--- config.mk ---
export PLATFORM = ihp-sg13g2
export DESIGN_NAME = rtc_hms_counter_flat
export DESIGN_NICKNAME = d
export VERILOG_FILES = /design/src/rtl/rtc_hms_counter_if.sv /design/src/rtl/rtc_hms_counter.sv /design/src/flat_wrapper.sv
export SDC_FILE = /design/constraint.sdc
export NUM_CORES = 1
export LEC_CHECK = 0
export BUFFER_PORTS_ARGS = -buffer_cell sg13g2_buf_1
export CAP_MARGIN = 20
export CORE_MARGIN = 22
export CORE_UTILIZATION = 55
export DETAILED_ROUTE_END_ITERATION = 6
export GPL_TIMING_DRIVEN = 0
export PLACE_DENSITY = 0.79
export SETUP_SLACK_MARGIN = 0.2
export SYNTH_ARGS = -nofsm -noshare
export SYNTH_HDL_FRONTEND = slang
export SYNTH_SLANG_ARGS = --single-unit
export TNS_END_PERCENT = 5
--- constraint.sdc ---
create_clock -name clk -period 1.97 [get_ports clk]
set_clock_uncertainty 0.05 [all_clocks]
set_input_delay 0.394 -clock clk [delete_from_list [all_inputs] [get_ports clk]]
set_output_delay 0.394 -clock clk [all_outputs]
set_load 0.02 [all_outputs]
--- src/rtl/rtc_hms_counter_if.sv ---
// Load handshake bundle for the time-of-day counter: request, BCD payload,
// ready back-pressure and the reject pulse.
interface rtc_hms_counter_if;
    logic       load_valid;
    logic       load_ready;
    logic [7:0] load_hh;
    logic [7:0] load_mm;
    logic [7:0] load_ss;
    logic       load_err;

    modport master (
        output load_valid, load_hh, load_mm, load_ss,
        input  load_ready, load_err
    );

    modport slave (
        input  load_valid, load_hh, load_mm, load_ss,
        output load_ready, load_err
    );
endinterface

--- src/rtl/rtc_hms_counter.sv ---
// BCD hours/minutes/seconds keeper advanced by edges of the slow 1 Hz divider
// output, sampled in the clk domain, with a validated two-cycle load path.
module rtc_hms_counter #(
    parameter int EDGE_SEL  = 1,
    parameter int HOURS_MAX = 23
) (
    input  logic               clk,
    input  logic               rst,
    input  logic               tick_in,
    input  logic               run,
    rtc_hms_counter_if.slave   ld,
    output logic [7:0]         hh,
    output logic [7:0]         mm,
    output logic [7:0]         ss,
    output logic               sec_pulse,
    output logic               min_pulse,
    output logic               hour_pulse,
    output logic               day_pulse
);

    localparam logic [7:0] HH_MAX_BCD = {4'(HOURS_MAX / 10), 4'(HOURS_MAX % 10)};

    typedef enum logic [1:0] {ST_STOP, ST_RUN, ST_LOAD} state_t;

    state_t     state;
    logic       tick_d;
    logic       ev;
    logic       hs;
    logic       cnt_en;
    logic       stg_ok;
    logic [7:0] stg_hh, stg_mm, stg_ss;
    logic [8:0] ss_inc, mm_inc, hh_inc;

    // {carry, next}: wraps to 00 with carry once the unit reaches its top value
    function automatic logic [8:0] bcd_inc(input logic [7:0] v, input logic [7:0] top);
        if (v == top)
            return 9'h100;
        if (v[3:0] == 4'd9)
            return {1'b0, v[7:4] + 4'd1, 4'd0};
        return {1'b0, v[7:4], v[3:0] + 4'd1};
    endfunction

    // Legal digits and not above top; for legal BCD a plain compare is a decimal compare
    function automatic logic bcd_ok(input logic [7:0] v, input logic [7:0] top);
        return (v[7:4] <= 4'd9) && (v[3:0] <= 4'd9) && (v <= top);
    endfunction

    always_comb begin
        ev     = (EDGE_SEL != 0) ? (tick_in & ~tick_d) : (tick_in ^ tick_d);
        hs     = ld.load_valid & ld.load_ready;
        cnt_en = (state == ST_RUN) && ev && !hs;
        ss_inc = bcd_inc(ss, 8'h59);
        mm_inc = bcd_inc(mm, 8'h59);
        hh_inc = bcd_inc(hh, HH_MAX_BCD);
        stg_ok = bcd_ok(stg_ss, 8'h59) && bcd_ok(stg_mm, 8'h59) && bcd_ok(stg_hh, HH_MAX_BCD);
    end

    // Tracks tick_in even during reset so a level already high at release is not an edge
    always_ff @(posedge clk) begin
        tick_d <= tick_in;
    end

    always_ff @(posedge clk) begin
        if (hs) begin
            stg_hh <= ld.load_hh;
            stg_mm <= ld.load_mm;
            stg_ss <= ld.load_ss;
        end
    end

    always_ff @(posedge clk) begin
        if (rst) begin
            state         <= ST_STOP;
            ld.load_ready <= 1'b1;
            ld.load_err   <= 1'b0;
            hh            <= 8'h00;
            mm            <= 8'h00;
            ss            <= 8'h00;
            sec_pulse     <= 1'b0;
            min_pulse     <= 1'b0;
            hour_pulse    <= 1'b0;
            day_pulse     <= 1'b0;
        end else begin
            sec_pulse   <= 1'b0;
            min_pulse   <= 1'b0;
            hour_pulse  <= 1'b0;
            day_pulse   <= 1'b0;
            ld.load_err <= 1'b0;

            // Cascaded carries are resolved in one edge so all pulses coincide
            if (cnt_en) begin
                ss        <= ss_inc[7:0];
                sec_pulse <= 1'b1;
                if (ss_inc[8]) begin
                    mm        <= mm_inc[7:0];
                    min_pulse <= 1'b1;
                    if (mm_inc[8]) begin
                        hh         <= hh_inc[7:0];
                        hour_pulse <= 1'b1;
                        day_pulse  <= hh_inc[8];
                    end
                end
            end

            if (state == ST_LOAD) begin
                if (stg_ok) begin
                    hh <= stg_hh;
                    mm <= stg_mm;
                    ss <= stg_ss;
                end else begin
                    ld.load_err <= 1'b1;
                end
            end

            if (hs) begin
                state         <= ST_LOAD;
                ld.load_ready <= 1'b0;
            end else begin
                state         <= run ? ST_RUN : ST_STOP;
                ld.load_ready <= 1'b1;
            end
        end
    end

endmodule

--- src/flat_wrapper.sv ---
// flat-port wrapper written by rule: the top's interface ports become plain ports
module rtc_hms_counter_flat 
#(
    parameter int EDGE_SEL  = 1,
    parameter int HOURS_MAX = 23
)
  (clk, rst, tick_in, run, hh, mm, ss, sec_pulse, min_pulse, hour_pulse, day_pulse, ld_load_valid, ld_load_hh, ld_load_mm, ld_load_ss, ld_load_ready, ld_load_err);
  rtc_hms_counter_if ld_i ();
  input  logic clk;
  input  logic rst;
  input  logic tick_in;
  input  logic run;
  output logic [7:0] hh;
  output logic [7:0] mm;
  output logic [7:0] ss;
  output logic sec_pulse;
  output logic min_pulse;
  output logic hour_pulse;
  output logic day_pulse;
  input wire logic [$bits(ld_i.load_valid)-1:0] ld_load_valid;
  input wire logic [$bits(ld_i.load_hh)-1:0] ld_load_hh;
  input wire logic [$bits(ld_i.load_mm)-1:0] ld_load_mm;
  input wire logic [$bits(ld_i.load_ss)-1:0] ld_load_ss;
  output wire logic [$bits(ld_i.load_ready)-1:0] ld_load_ready;
  output wire logic [$bits(ld_i.load_err)-1:0] ld_load_err;
  assign ld_i.load_valid = ld_load_valid;
  assign ld_i.load_hh = ld_load_hh;
  assign ld_i.load_mm = ld_load_mm;
  assign ld_i.load_ss = ld_load_ss;
  assign ld_load_ready = ld_i.load_ready;
  assign ld_load_err = ld_i.load_err;
  rtc_hms_counter #(.EDGE_SEL(EDGE_SEL), .HOURS_MAX(HOURS_MAX)) u_core (.clk(clk), .rst(rst), .tick_in(tick_in), .run(run), .ld(ld_i), .hh(hh), .mm(mm), .ss(ss), .sec_pulse(sec_pulse), .min_pulse(min_pulse), .hour_pulse(hour_pulse), .day_pulse(day_pulse));
endmodule
* Word-level counts from Yosys, hierarchy flattened *
Index checks and enable logic that the tools add are counted.

storage, ports and cells
  flip-flop bits (word level) = 57
  bits in latches = 0
  bits in writable memories = 0
  memory bits (read-only) = 0
  bits of input ports = 29
  output and inout port bits = 30
  word-level logic and storage cells = 101
  memories = 0

operators by class
  $add $sub $neg = 6
  multipliers = 0
  divide/modulo/power cells = 0
  magnitude comparators = 9
  eq/ne operators = 8
  shift operators = 0
  multiplexer cells = 40
  bitwise gates (word level) = 7
  reduce and logical (&&, ||, !) cells = 16

operators by type and width
  operator             count
  $mux 9               12
  $mux 8               12
  $add 4x1->4 const B  6
  $le 4x4->1 const B   6
  $eq 8x7->1 const B   2
  $le 8x7->1 const B   2
  $mux 1               15
  $eq 4x4->1 const B   3
  $logic_and 1x1->1    10
  $eq 8x6->1 const B   1
  $le 8x6->1 const B   1
  $reduce_or 2->1      3
  $not 1->1            5
  $reduce_or 4->1      1
  $reduce_or 3->1      1
  $and 1x1->1          2
  $eq 2x1->1 const B   1
  $eq 2x2->1 const B   1
  $mux 2               1
  $logic_not 1->1      1

* Depth between registers and ports, before layout *
Gate-level depths: netlist of run 1.

  word-level depth = 10
  depth in mapped cells = 8

* Least setup slack after synthesis of run 1 *
No wires, ideal clock.

  path type = input port to flip-flop
  start point = input port tick_in
  end point = register u_core.hh[7]
  setup time = 116 ps
  arrival time = 1,346 ps
  required time = 1,804 ps
  setup slack = 458 ps
  cell stages on the path = 7
  path buffers = 1
  cells stage by stage = nor2b_1 and4_1 buf_2 nand4_1 nor4_2 xor2_1 and2_1

between the ends
  cells in the longest elaborated chain, start to end = 6

RTL lines
  element                           line                    source
  start, declared                   flat_wrapper.sv:11      input logic tick_in;
  $and 1x1->1 *                     rtc_hms_counter.sv:49   ev = (EDGE_SEL != 0) ? (tick_in & ~tick_d) : (tick_in ^ tick_d);
  $logic_and 1x1->1 * (2 in a row)  rtc_hms_counter.sv:51   cnt_en = (state == ST_RUN) && ev && !hs;
  $mux 8 *                          rtc_hms_counter.sv:91   if (cnt_en) begin
  $mux 8                            rtc_hms_counter.sv:106  if (stg_ok) begin
  $mux 8 *                          rtc_hms_counter.sv:105  if (state == ST_LOAD) begin
  end signal, assigned              rtc_hms_counter.sv:98   hh <= hh_inc[7:0];
  end signal, assigned              rtc_hms_counter.sv:107  hh <= stg_hh;
  end, declared                     rtc_hms_counter.sv:12   output logic [7:0] hh,

Mark *: on every way between the ends. The rest lies on a longest branch, timed or not.
A chain may end at the register's enable or synchronous reset.

* Worst setup path in the final report of run 1 *
  start point = register u_core.state[0]
  end point = register u_core.hh[7]

between the ends
  cells in the longest elaborated chain, start to end = 6
  elaborated cells on any way between the ends = 7
  classes of those cells = eq/ne: 2; mux: 3; reduce/logical: 2

RTL lines
  element                         line                    source
  start, declared                 rtc_hms_counter.sv:25   state_t state;
  start signal, assigned          rtc_hms_counter.sv:119  state <= run ? ST_RUN : ST_STOP;
  $eq 2x1->1                      rtc_hms_counter.sv:51
  $logic_and 1x1->1 (2 in a row)  rtc_hms_counter.sv:51
  $mux 8                          rtc_hms_counter.sv:91
  $mux 8                          rtc_hms_counter.sv:106
  $mux 8 *                        rtc_hms_counter.sv:105

Marks and branches as above.

==> flow_summary_export.csv, run 1 <==
group,metric,value,unit
cts,clkSlewWorstSetupHoldPaths,30,ps
synth,yosysWarnings,1,
flow_run,maxCapViolCount,0,
power_and_ir_drop,p_total,2745,µW
cts,insertion_delay,330,ps
sta,fanout_violations,1,
floorplanning,io-pin-count,59,
placement,post-place-ws,103.0,ps
power_and_ir_drop,max-vdd-ir-drop,0.004454,V
sta,timing.slew.headroom,84.15,%
global_route,gr-usage-metal3,10.39,%
sta,hold_violations,0,
setup_path,r2r-end,"u_core.hh[7]",
final_layout,regArea,2792,µm²
synth,netlist_area,4984,µm²
global_route,busiest_layer,"Metal2",
floorplanning,fp.coreArea,8981,µm²
setup_path,criticalPathCategory,"reg -> reg",
synth,synth_cells,265,
cts,cts_root_buf,"buf_4",
cts,numCtsBuffers,17,
sta,period_share,82.18,%
sta,fmax,617.7,MHz
routing,avgRoutedWirePerCell,22.44,µm
placement,hpwlAfterDp,7340,µm
setup_path,crit_end,"u_core.hh[7]",
final_layout,n_antenna_cell,0,
global_route,antenna_found_initial,0,
setup_path,rrSetupSlack,350,ps
synth,synth_cell_types,30,
power_and_ir_drop,power_density,435.8,nW/µm²
synth,synth.avg_cell_area,18.81,µm²
setup_path,crit_path_max_fanout,8,
cts,htree_num_levels,4,
min_path,holdCritPathClass,"in -> reg",
synth,seq_area_frac_synth,56.03,%
placement,port_buffers,57,
cts,cts_sinks,57,
final_layout,fillCellCount,439,
sta,drv_slew,0,
setup_path,crit_arrival,1780,ps
cts,postCtsHoldBufs,0,
setup_path,end_kind,"flop",
global_route,grt_pass1_vias,2317,
setup_path,r2r_cells,8,
floorplanning,num_rows,25,
setup_path,cpMaxStageDelayCell,"nand4_1",
sta,fin_ws,351.0,ps
floorplanning,die_h,139.2,µm
global_route,grtUsagemetal4,0.1457,%
routing,wl,9222,µm
floorplanning,die_area,19380,µm²
sta,setup_viol,0,
floorplanning,n_tap_cell,0,
final_layout,drive_above_1_share,5.353,%
final_layout,area_growth,26.39,%
routing,vias,2141,
power_and_ir_drop,leakagePower,0.1984,µW
cts,post-cts-setup-buffer-count,0,
synth,synth_top_area_share,56.03,%
setup_path,cp-startpoint,"u_core.state[0]",
setup_path,critical_path_required,2130,ps
floorplanning,initial_utilization,55.49,%
final_layout,num-nets-final,435,
global_route,grt_first_pass_wirelength,14560,µm
routing,drc,0,
cts,tritoncts,"built",
global_route,grtUsagemetal2,18.38,%
floorplanning,die_x,139.2,µm
synth,ys_top_cells_by_count,"dfrbpq_1, mux2_1, nor2_1, o21ai_1, nand2_1",
global_route,grt_usage,6.968,%
sta,period_needed,1619,ps
global_route,grt_max_degree,17,
routing,dr.pass1.iters,4,
routing,ant_nets,0,
sta,rsz0062_at_grt,"no",
setup_path,path_cells,"nor2b_1 -> and4_1 -> buf_2 -> buf_1 -> nand4_1 -> nor4_2 -> xor2_1 -> and2_1",
setup_path,start_kind,"flop",
sta,worst_pin_slew,397.4,ps
synth,yosys.area.top_type,"dfrbpq_1",
routing,viasPerCell,5.209,
setup_path,r2r-start,"u_core.state[0]",
routing,drtIter0Drc,140,
sta,setup-tns-final,0,ps
setup_path,cp_slowest_stage_delay,270,ps
global_route,overflow,0,
cts,cts.repair.resized,0,
status,status,"finished with violations",
synth,synth_ff_type,"dfrbpq_1",
final_layout,multi_input_area,2038,µm²
placement,gp_congestion,0.5179,
synth,ys_seq_elements,57,
cts,clock_path_buffers,2,
synth,synthTopCellsByArea,"dfrbpq_1, mux2_1, o21ai_1",
status,violations,"max-fanout violations",
synth,synth_most_common_cell,"dfrbpq_1",
## flip-flops by register name (all words and copies together), names as in the netlist
| register | flops |
|---|---|
| u_core.day_pulse | 1 |
| u_core.stg_hh | 8 |
| u_core.stg_mm | 8 |
| u_core.ld.load_ready | 1 |
| u_core.ss | 8 |
| u_core.hh | 8 |
| u_core.stg_ss | 8 |
| u_core.tick_d | 1 |
| u_core.ld.load_err | 1 |
| u_core.state | 2 |
| u_core.sec_pulse | 1 |
| u_core.min_pulse | 1 |
| u_core.mm | 8 |
| u_core.hour_pulse | 1 |
## layout make-up
class                           instances  area share (%)
Sequential cell                        57           44.33
Clock inverter                          7          0.6048
Inverter                               13           1.123
Timing Repair Buffer                   66           7.604
Multi-Input combinational cell        184           32.34
Clock buffer                           17           6.221
Buffer                                 10           1.210
Tie cell                               57           6.567
## cell usage in the layout, fill, tap and decap left out, types with 9 or more instances in the layout
cell type and n:
and2_1 9, nand2_1 16, nor3_1 14, mux2_1 26, a21oi_1 10, xnor2_1 9, dfrbpq_1 57, nor2_1 21
nor2b_1 9, buf_1 74, inv_1 20, o21ai_1 21, tiehi 57, buf_8 16
## critical path: cells and delay by family (launching register included)
family	cells	cell delay, ps
xor+xnor	1	140
buf+inv	2	240
flops	1	180
simple gates	5	880
## worst min-delay path by stage
stage	end	cells after the start	from	slack (ps)
floorplan	u_core.hh[5]	2	u_core.stg_hh[5]	220
global placement	u_core.hh[3]	2	u_core.stg_hh[3]	250
detailed placement	u_core.mm[0]	2	u_core.stg_mm[0]	260
CTS	u_core.tick_d	1	tick_in	90
global route	u_core.tick_d	1	tick_in	70
finish	u_core.tick_d	1	tick_in	100
## cell families after synthesis
group,after synthesis,synth area share (%)
AO/OA/AOI/OAI,40,7.897
XOR/XNOR,14,4.077
buffers and inverters,23,2.949
flip-flops,57,56.03
multiplexers,26,9.465
other,1,0.1456
AND/OR/NAND/NOR,104,19.44
## report_power, final
group / internal [µW] / switching (µW) / total [µW]
clock network: 621 / 337 / 958
logic: 61.8 / 55.2 / 117
registers: 1640 / 33.5 / 1670
total: 2320 / 426 / 2750
## through the flow
| step | hold slack (ps) | cells | utilization (%) | instance area (µm²) |
|---|---|---|---|---|
| floorplan | 222.5 | 321 | - | 5391 |
| global placement | 249.3 | 378 | 64.63 | 5804 |
| detailed placement | 255.6 | 387 | 65.35 | 5870 |
| CTS | 88.38 | 411 | 70.14 | 6300 |
| global route | 72.16 | 411 | 70.14 | 6300 |
| finish | 101.3 | 411 | 70.14 | 6300 |
## layer usage
layer / up-vias / routed length, µm
Metal5: - / 0
Metal4: 0 / 376
Metal3: 55 / 3772
Metal2: 888 / 5074
Metal1: 1198 / -
(Power assumes the default switching activity.)
==> run 2, diff against run 1 <==
Settings changed: CORE_UTILIZATION 55 to 50, PLACE_DENSITY 0.79 to 0.76.
Clock period 1.97 ns to 1.36 ns, I/O delays scaled along.
==> run 2 against run 1 <==
The flow finishes with violations (max-fanout violations, negative setup slack); critical path depth is 2 higher; register-to-register slack got worse by 480 ps; utilization grew 0.24 points; sequential share of layout area fell by 3.5 points; worst setup slack worse by 480 ps; fmax up 8.5%; total power is 50% higher; sequential power up 46%; critical endpoint is now u_core.mm[6]; largest cell class unchanged; largest power group unchanged.
==> flow_summary_export.csv, run 2 (synthesized netlist as in run 1, its figures left out) <==
group,metric,value,unit
global_route,overflow,0,
status,status,"finished with violations",
global_route,grt_usage,7.484,%
global_route,antenna_found_initial,0,
final_layout,num-nets-final,461,
final_layout,n_antenna_cell,0,
final_layout,multi_input_area,2130,µm²
power_and_ir_drop,p_total,4113,µW
routing,drtIter0Drc,165,
sta,drv_slew,0,
floorplanning,die_x,143.8,µm
floorplanning,fp.coreArea,9765,µm²
final_layout,fin_util,70.38,%
global_route,grtUsagemetal4,0.3487,%
sta,setup_viol,22,
cts,htree_num_levels,4,
cts,cts_root_buf,"buf_4",
power_and_ir_drop,leakagePower,0.2319,µW
routing,dr.pass1.iters,4,
floorplanning,die_h,143.8,µm
global_route,grtUsagemetal2,21.27,%
cts,clock_path_buffers,2,
global_route,busiest_layer,"Metal2",
routing,wl,10900,µm
power_and_ir_drop,max-vdd-ir-drop,0.008418,V
sta,timing.slew.headroom,88.64,%
floorplanning,num_rows,26,
setup_path,criticalPathCategory,"reg -> reg",
routing,vias,2436,
cts,tritoncts,"built",
global_route,grt_pass1_vias,2401,
sta,rsz0062_at_grt,"yes",
cts,clkSlewWorstSetupHoldPaths,30,ps
placement,post-place-ws,-440.6,ps
global_route,grt_max_degree,17,
power_and_ir_drop,power_density,598.5,nW/µm²
global_route,gr-usage-metal3,9.853,%
final_layout,fillCellCount,432,
setup_path,crit_path_max_fanout,4,
setup_path,end_kind,"flop",
final_layout,drive_above_1_share,16.63,%
cts,numCtsBuffers,17,
final_layout,regArea,2803,µm²
status,violations,"max-fanout violations, negative setup slack",
sta,worst_pin_slew,284.8,ps
routing,viasPerCell,5.474,
placement,hpwlAfterDp,8061,µm
floorplanning,die_area,20690,µm²
final_layout,mostFrequentLayoutCells,"buf_1, tiehi, dfrbpq_1, mux2_1, buf_8",
floorplanning,io-pin-count,59,
floorplanning,n_tap_cell,0,
global_route,grt_first_pass_wirelength,16150,µm
routing,drc,0,
placement,port_buffers,57,
setup_path,crit_arrival,1660,ps
final_layout,final_common_cell,"buf_1",
placement,gp_congestion,0.4991,
floorplanning,initial_utilization,51.04,%
setup_path,start_kind,"flop",
final_layout,area_growth,37.90,%
setup_path,critical_path_required,1530,ps
cts,cts_sinks,57,
sta,period_share,109.7,%
sta,fanout_violations,1,
flow_run,maxCapViolCount,0,
sta,period_needed,1492,ps
sta,fmax,670.3,MHz
routing,avgRoutedWirePerCell,24.49,µm
sta,fin_ws,-131.9,ps
min_path,holdCritPathClass,"in -> reg",
sta,hold_violations,0,
cts,insertion_delay,330,ps
routing,ant_nets,0,
## run 2: critical path: stages (launching register included)
cell and delay, ps:
dfrbpq_1 180, nor2b_2 130, buf_1 100, and4_1 170, buf_8 90, buf_16 60, nand3_1 120, buf_2 140
o21ai_1 130, a21oi_2 90, a21o_1 110
## run 2: per-stage QoR
| stage | hold WS, ps | instance area, µm² | TNS, ps | instances |
|---|---|---|---|---|
| 2_1_floorplan | 222.5 | 5421 | 0 | 321 |
| 3_3_place_gp | 255.6 | 5835 | -1497 | 378 |
| 3_5_place_dp | 255.6 | 5900 | -5709 | 387 |
| 4_1_cts | 30.78 | 6797 | -14.83 | 442 |
| 5_1_grt | 25.49 | 6873 | -3242 | 445 |
| 6_report | 39.04 | 6873 | -1343 | 445 |
## run 2: timing repair
| action | 4_1_cts | 5_1_grt |
|---|---|---|
| endpoints found under the setup margin | 44 | 28 |
| endpoints found under the hold margin | 1 | 0 |
| setup buffers | 22 | 3 |
| hold buffers | 1 | 0 |
| gates cloned | 0 | 0 |
| resized for setup | 45 | 15 |
| pin swaps | 35 | 21 |
## run 2: path summary, 6_finish.rpt
check	slack, ps	startpoint	cells after the start	endpoint
min	40	run	2	u_core.state[0]
max	-130	u_core.state[0]	10	u_core.mm[6]
min reg2reg	270	u_core.stg_hh[3]	2	u_core.hh[3]
max reg2reg	-130	u_core.state[0]	10	u_core.mm[6]
## run 2: layout make-up
| cell class | count | share of cell area [%] |
|---|---|---|
| Inverter | 13 | 1.030 |
| Sequential cell | 57 | 40.79 |
| Timing Repair Buffer | 92 | 12.01 |
| Multi-Input combinational cell | 184 | 30.99 |
| Clock inverter | 7 | 0.5544 |
| Tie cell | 57 | 6.019 |
| Clock buffer | 25 | 6.547 |
| Buffer | 10 | 2.059 |
## run 2: where the power goes
| part | switching (µW) | internal (µW) | total [µW] |
|---|---|---|---|
| combinational | 92.0 | 104 | 196 |
| clock | 523 | 966 | 1490 |
| sequential | 52.5 | 2370 | 2430 |
| total | 668 | 3450 | 4110 |
## run 2: layer usage
| layer | wire length, µm | up-vias |
|---|---|---|
| Metal1 | - | 1267 |
| Metal2 | 6048 | 1074 |
| Metal3 | 4163 | 95 |
| Metal4 | 686 | 0 |
| Metal5 | 0 | - |
==> run 3, diff against run 2 <==
Settings changed: GPL_TIMING_DRIVEN 0 to not set.
==> run 3 against run 2 <==
Final cell count grew 0.45%; the run ends with max-fanout violations unresolved; register-to-register slack gained 190 ps; worst setup slack gained 190 ps; critical path type unchanged.
==> flow_summary_export.csv, run 3 (synthesized netlist as in run 1, its figures left out) <==
group,metric,value,unit
routing,drc,0,
final_layout,drive_above_1_share,12.08,%
routing,ant_nets,0,
power_and_ir_drop,switching_share,15.80,%
sta,fanout_violations,1,
setup_path,crit_path_max_fanout,4,
flow_run,maxCapViolCount,0,
status,violations,"max-fanout violations",
cts,htree_num_levels,4,
power_and_ir_drop,power_density,607.2,nW/µm²
power_and_ir_drop,p_clk_share,36.2,%
power_and_ir_drop,pwr-share-comb,4.8,%
setup_path,end_kind,"flop",
final_layout,regArea,2796,µm²
floorplanning,n_tap_cell,0,
floorplanning,initial_utilization,51.04,%
cts,insertion_delay,330,ps
floorplanning,die_area,20690,µm²
placement,hpwlAfterDp,7653,µm
floorplanning,die_x,143.8,µm
power_and_ir_drop,max-vdd-ir-drop,0.008900,V
sta,rsz0062_at_grt,"yes",
routing,avgRoutedWirePerCell,21.58,µm
global_route,grt_first_pass_wirelength,14840,µm
floorplanning,io-pin-count,59,
routing,wl,9645,µm
cts,tritoncts,"built",
sta,worst_pin_slew,203.4,ps
power_and_ir_drop,p_seq_share,59.0,%
setup_path,crit_arrival,1460,ps
power_and_ir_drop,switchingPower,645.9,µW
cts,numCtsBuffers,17,
power_and_ir_drop,p_int,3442,µW
setup_path,criticalPathCategory,"reg -> reg",
global_route,antenna_found_initial,0,
setup_path,critical_path_required,1510,ps
final_layout,num-nets-final,463,
routing,vias,2238,
power_and_ir_drop,leakagePower,0.2299,µW
routing,dr.pass1.iters,4,
cts,clkSlewWorstSetupHoldPaths,30,ps
global_route,grt_max_degree,17,
final_layout,area_growth,35.09,%
min_path,holdCritPathClass,"in -> reg",
floorplanning,num_rows,26,
sta,period_share,95.74,%
status,status,"finished with violations",
sta,setup-tns-final,0,ps
final_layout,n_antenna_cell,0,
cts,cts_sinks,57,
routing,drtIter0Drc,102,
final_layout,multi_input_area,2112,µm²
sta,drv_slew,0,
global_route,overflow,0,
sta,hold_ws,50.71,ps
floorplanning,die_h,143.8,µm
final_layout,final_common_cell,"buf_1",
sta,period_needed,1302,ps
global_route,grt_usage,6.687,%
placement,gp_congestion,0.4997,
final_layout,mostFrequentLayoutCells,"buf_1, tiehi, dfrbpq_1, mux2_1, o21ai_1",
sta,hold_violations,0,
floorplanning,fp.coreArea,9765,µm²
cts,clock_path_buffers,2,
placement,port_buffers,58,
global_route,grt_pass1_vias,2324,
sta,timing.slew.headroom,91.89,%
final_layout,fillCellCount,469,
cts,cts_root_buf,"buf_4",
routing,viasPerCell,5.007,
sta,fmax,768.0,MHz
sta,setup_viol,0,
setup_path,start_kind,"flop",
[run 3: cell count changes in the layout (fill, tap and decap cells not counted), moves of 2 or more]
cell,before,now
a21oi_1,8,10
a21oi_2,2,0
and4_1,2,0
and4_2,0,2
buf_1,81,95
buf_2,18,10
buf_4,1,4
buf_8,25,19
dfrbpq_1,51,55
dfrbpq_2,6,2
nand2_1,11,14
nand2_2,5,2
nor2_1,17,19
nor2_2,4,2
[run 3: metrics by stage]
stage	area [µm²]	std cells	worst slack, ps	total power, µW	utilization (%)
after floorplan	5421	321	37.31	2544	-
after global placement	6087	408	-47.82	2621	62.34
after detailed placement	6087	408	-80.15	2627	62.34
after CTS	6612	442	54.91	4121	67.71
after global routing	6733	447	-46.06	4213	68.95
final	6733	447	57.93	4088	68.95
[run 3: worst max-delay path, stage by stage, from the launching register on]
cell and delay [ps]:
dfrbpq_2 190, nand2b_2 110, nor4_2 220, buf_2 140, nand3_1 120, or3_1 160
xor2_1 100, a21oi_1 80
[run 3: what timing repair did]
action                                  CTS  global route
resized for setup                         4            22
hold buffers                              1             0
pin swaps                                 2            26
endpoints found under the setup margin   27            29
setup buffers                             1             5
hold endpoints to repair                  1             0
[run 3: cell type report]
type	instances	area share, %
multi-input combinational	184	31.37
timing repair buffer	104	12.67
sequential	57	41.53
clock inverter	7	0.5659
tie	57	6.144
inverter	13	1.051
clock buffer	25	6.683
[run 3: final timing paths]
| check | start | endpoint | slack, ps | cells after the start |
|---|---|---|---|---|
| min | run | u_core.state[0] | 50 | 2 |
| min reg2reg | u_core.stg_hh[7] | u_core.stg_hh[7] | 270 | 1 |
| max reg2reg | u_core.ss[2] | u_core.mm[4] | 60 | 7 |
| max | u_core.ss[2] | u_core.mm[4] | 60 | 7 |
[run 3: per-layer routing]
metal	share of wire, %	vias up	wire [µm]	global-route usage [%]
Metal1	-	1256	-	-
Metal5	0	-	0	0
Metal4	2.8	0	269	0
Metal2	55	939	5310	17.46
Metal3	42	43	4065	10.20
[run 3: power by group through the flow]
stage	logic (µW)	registers [µW]	clock network (µW)
3_5_place_dp	191	2440	0
3_3_place_gp	188	2430	0
6_report	197	2410	1480
2_1_floorplan	121	2420	0
5_1_grt	217	2420	1580
4_1_cts	194	2410	1510
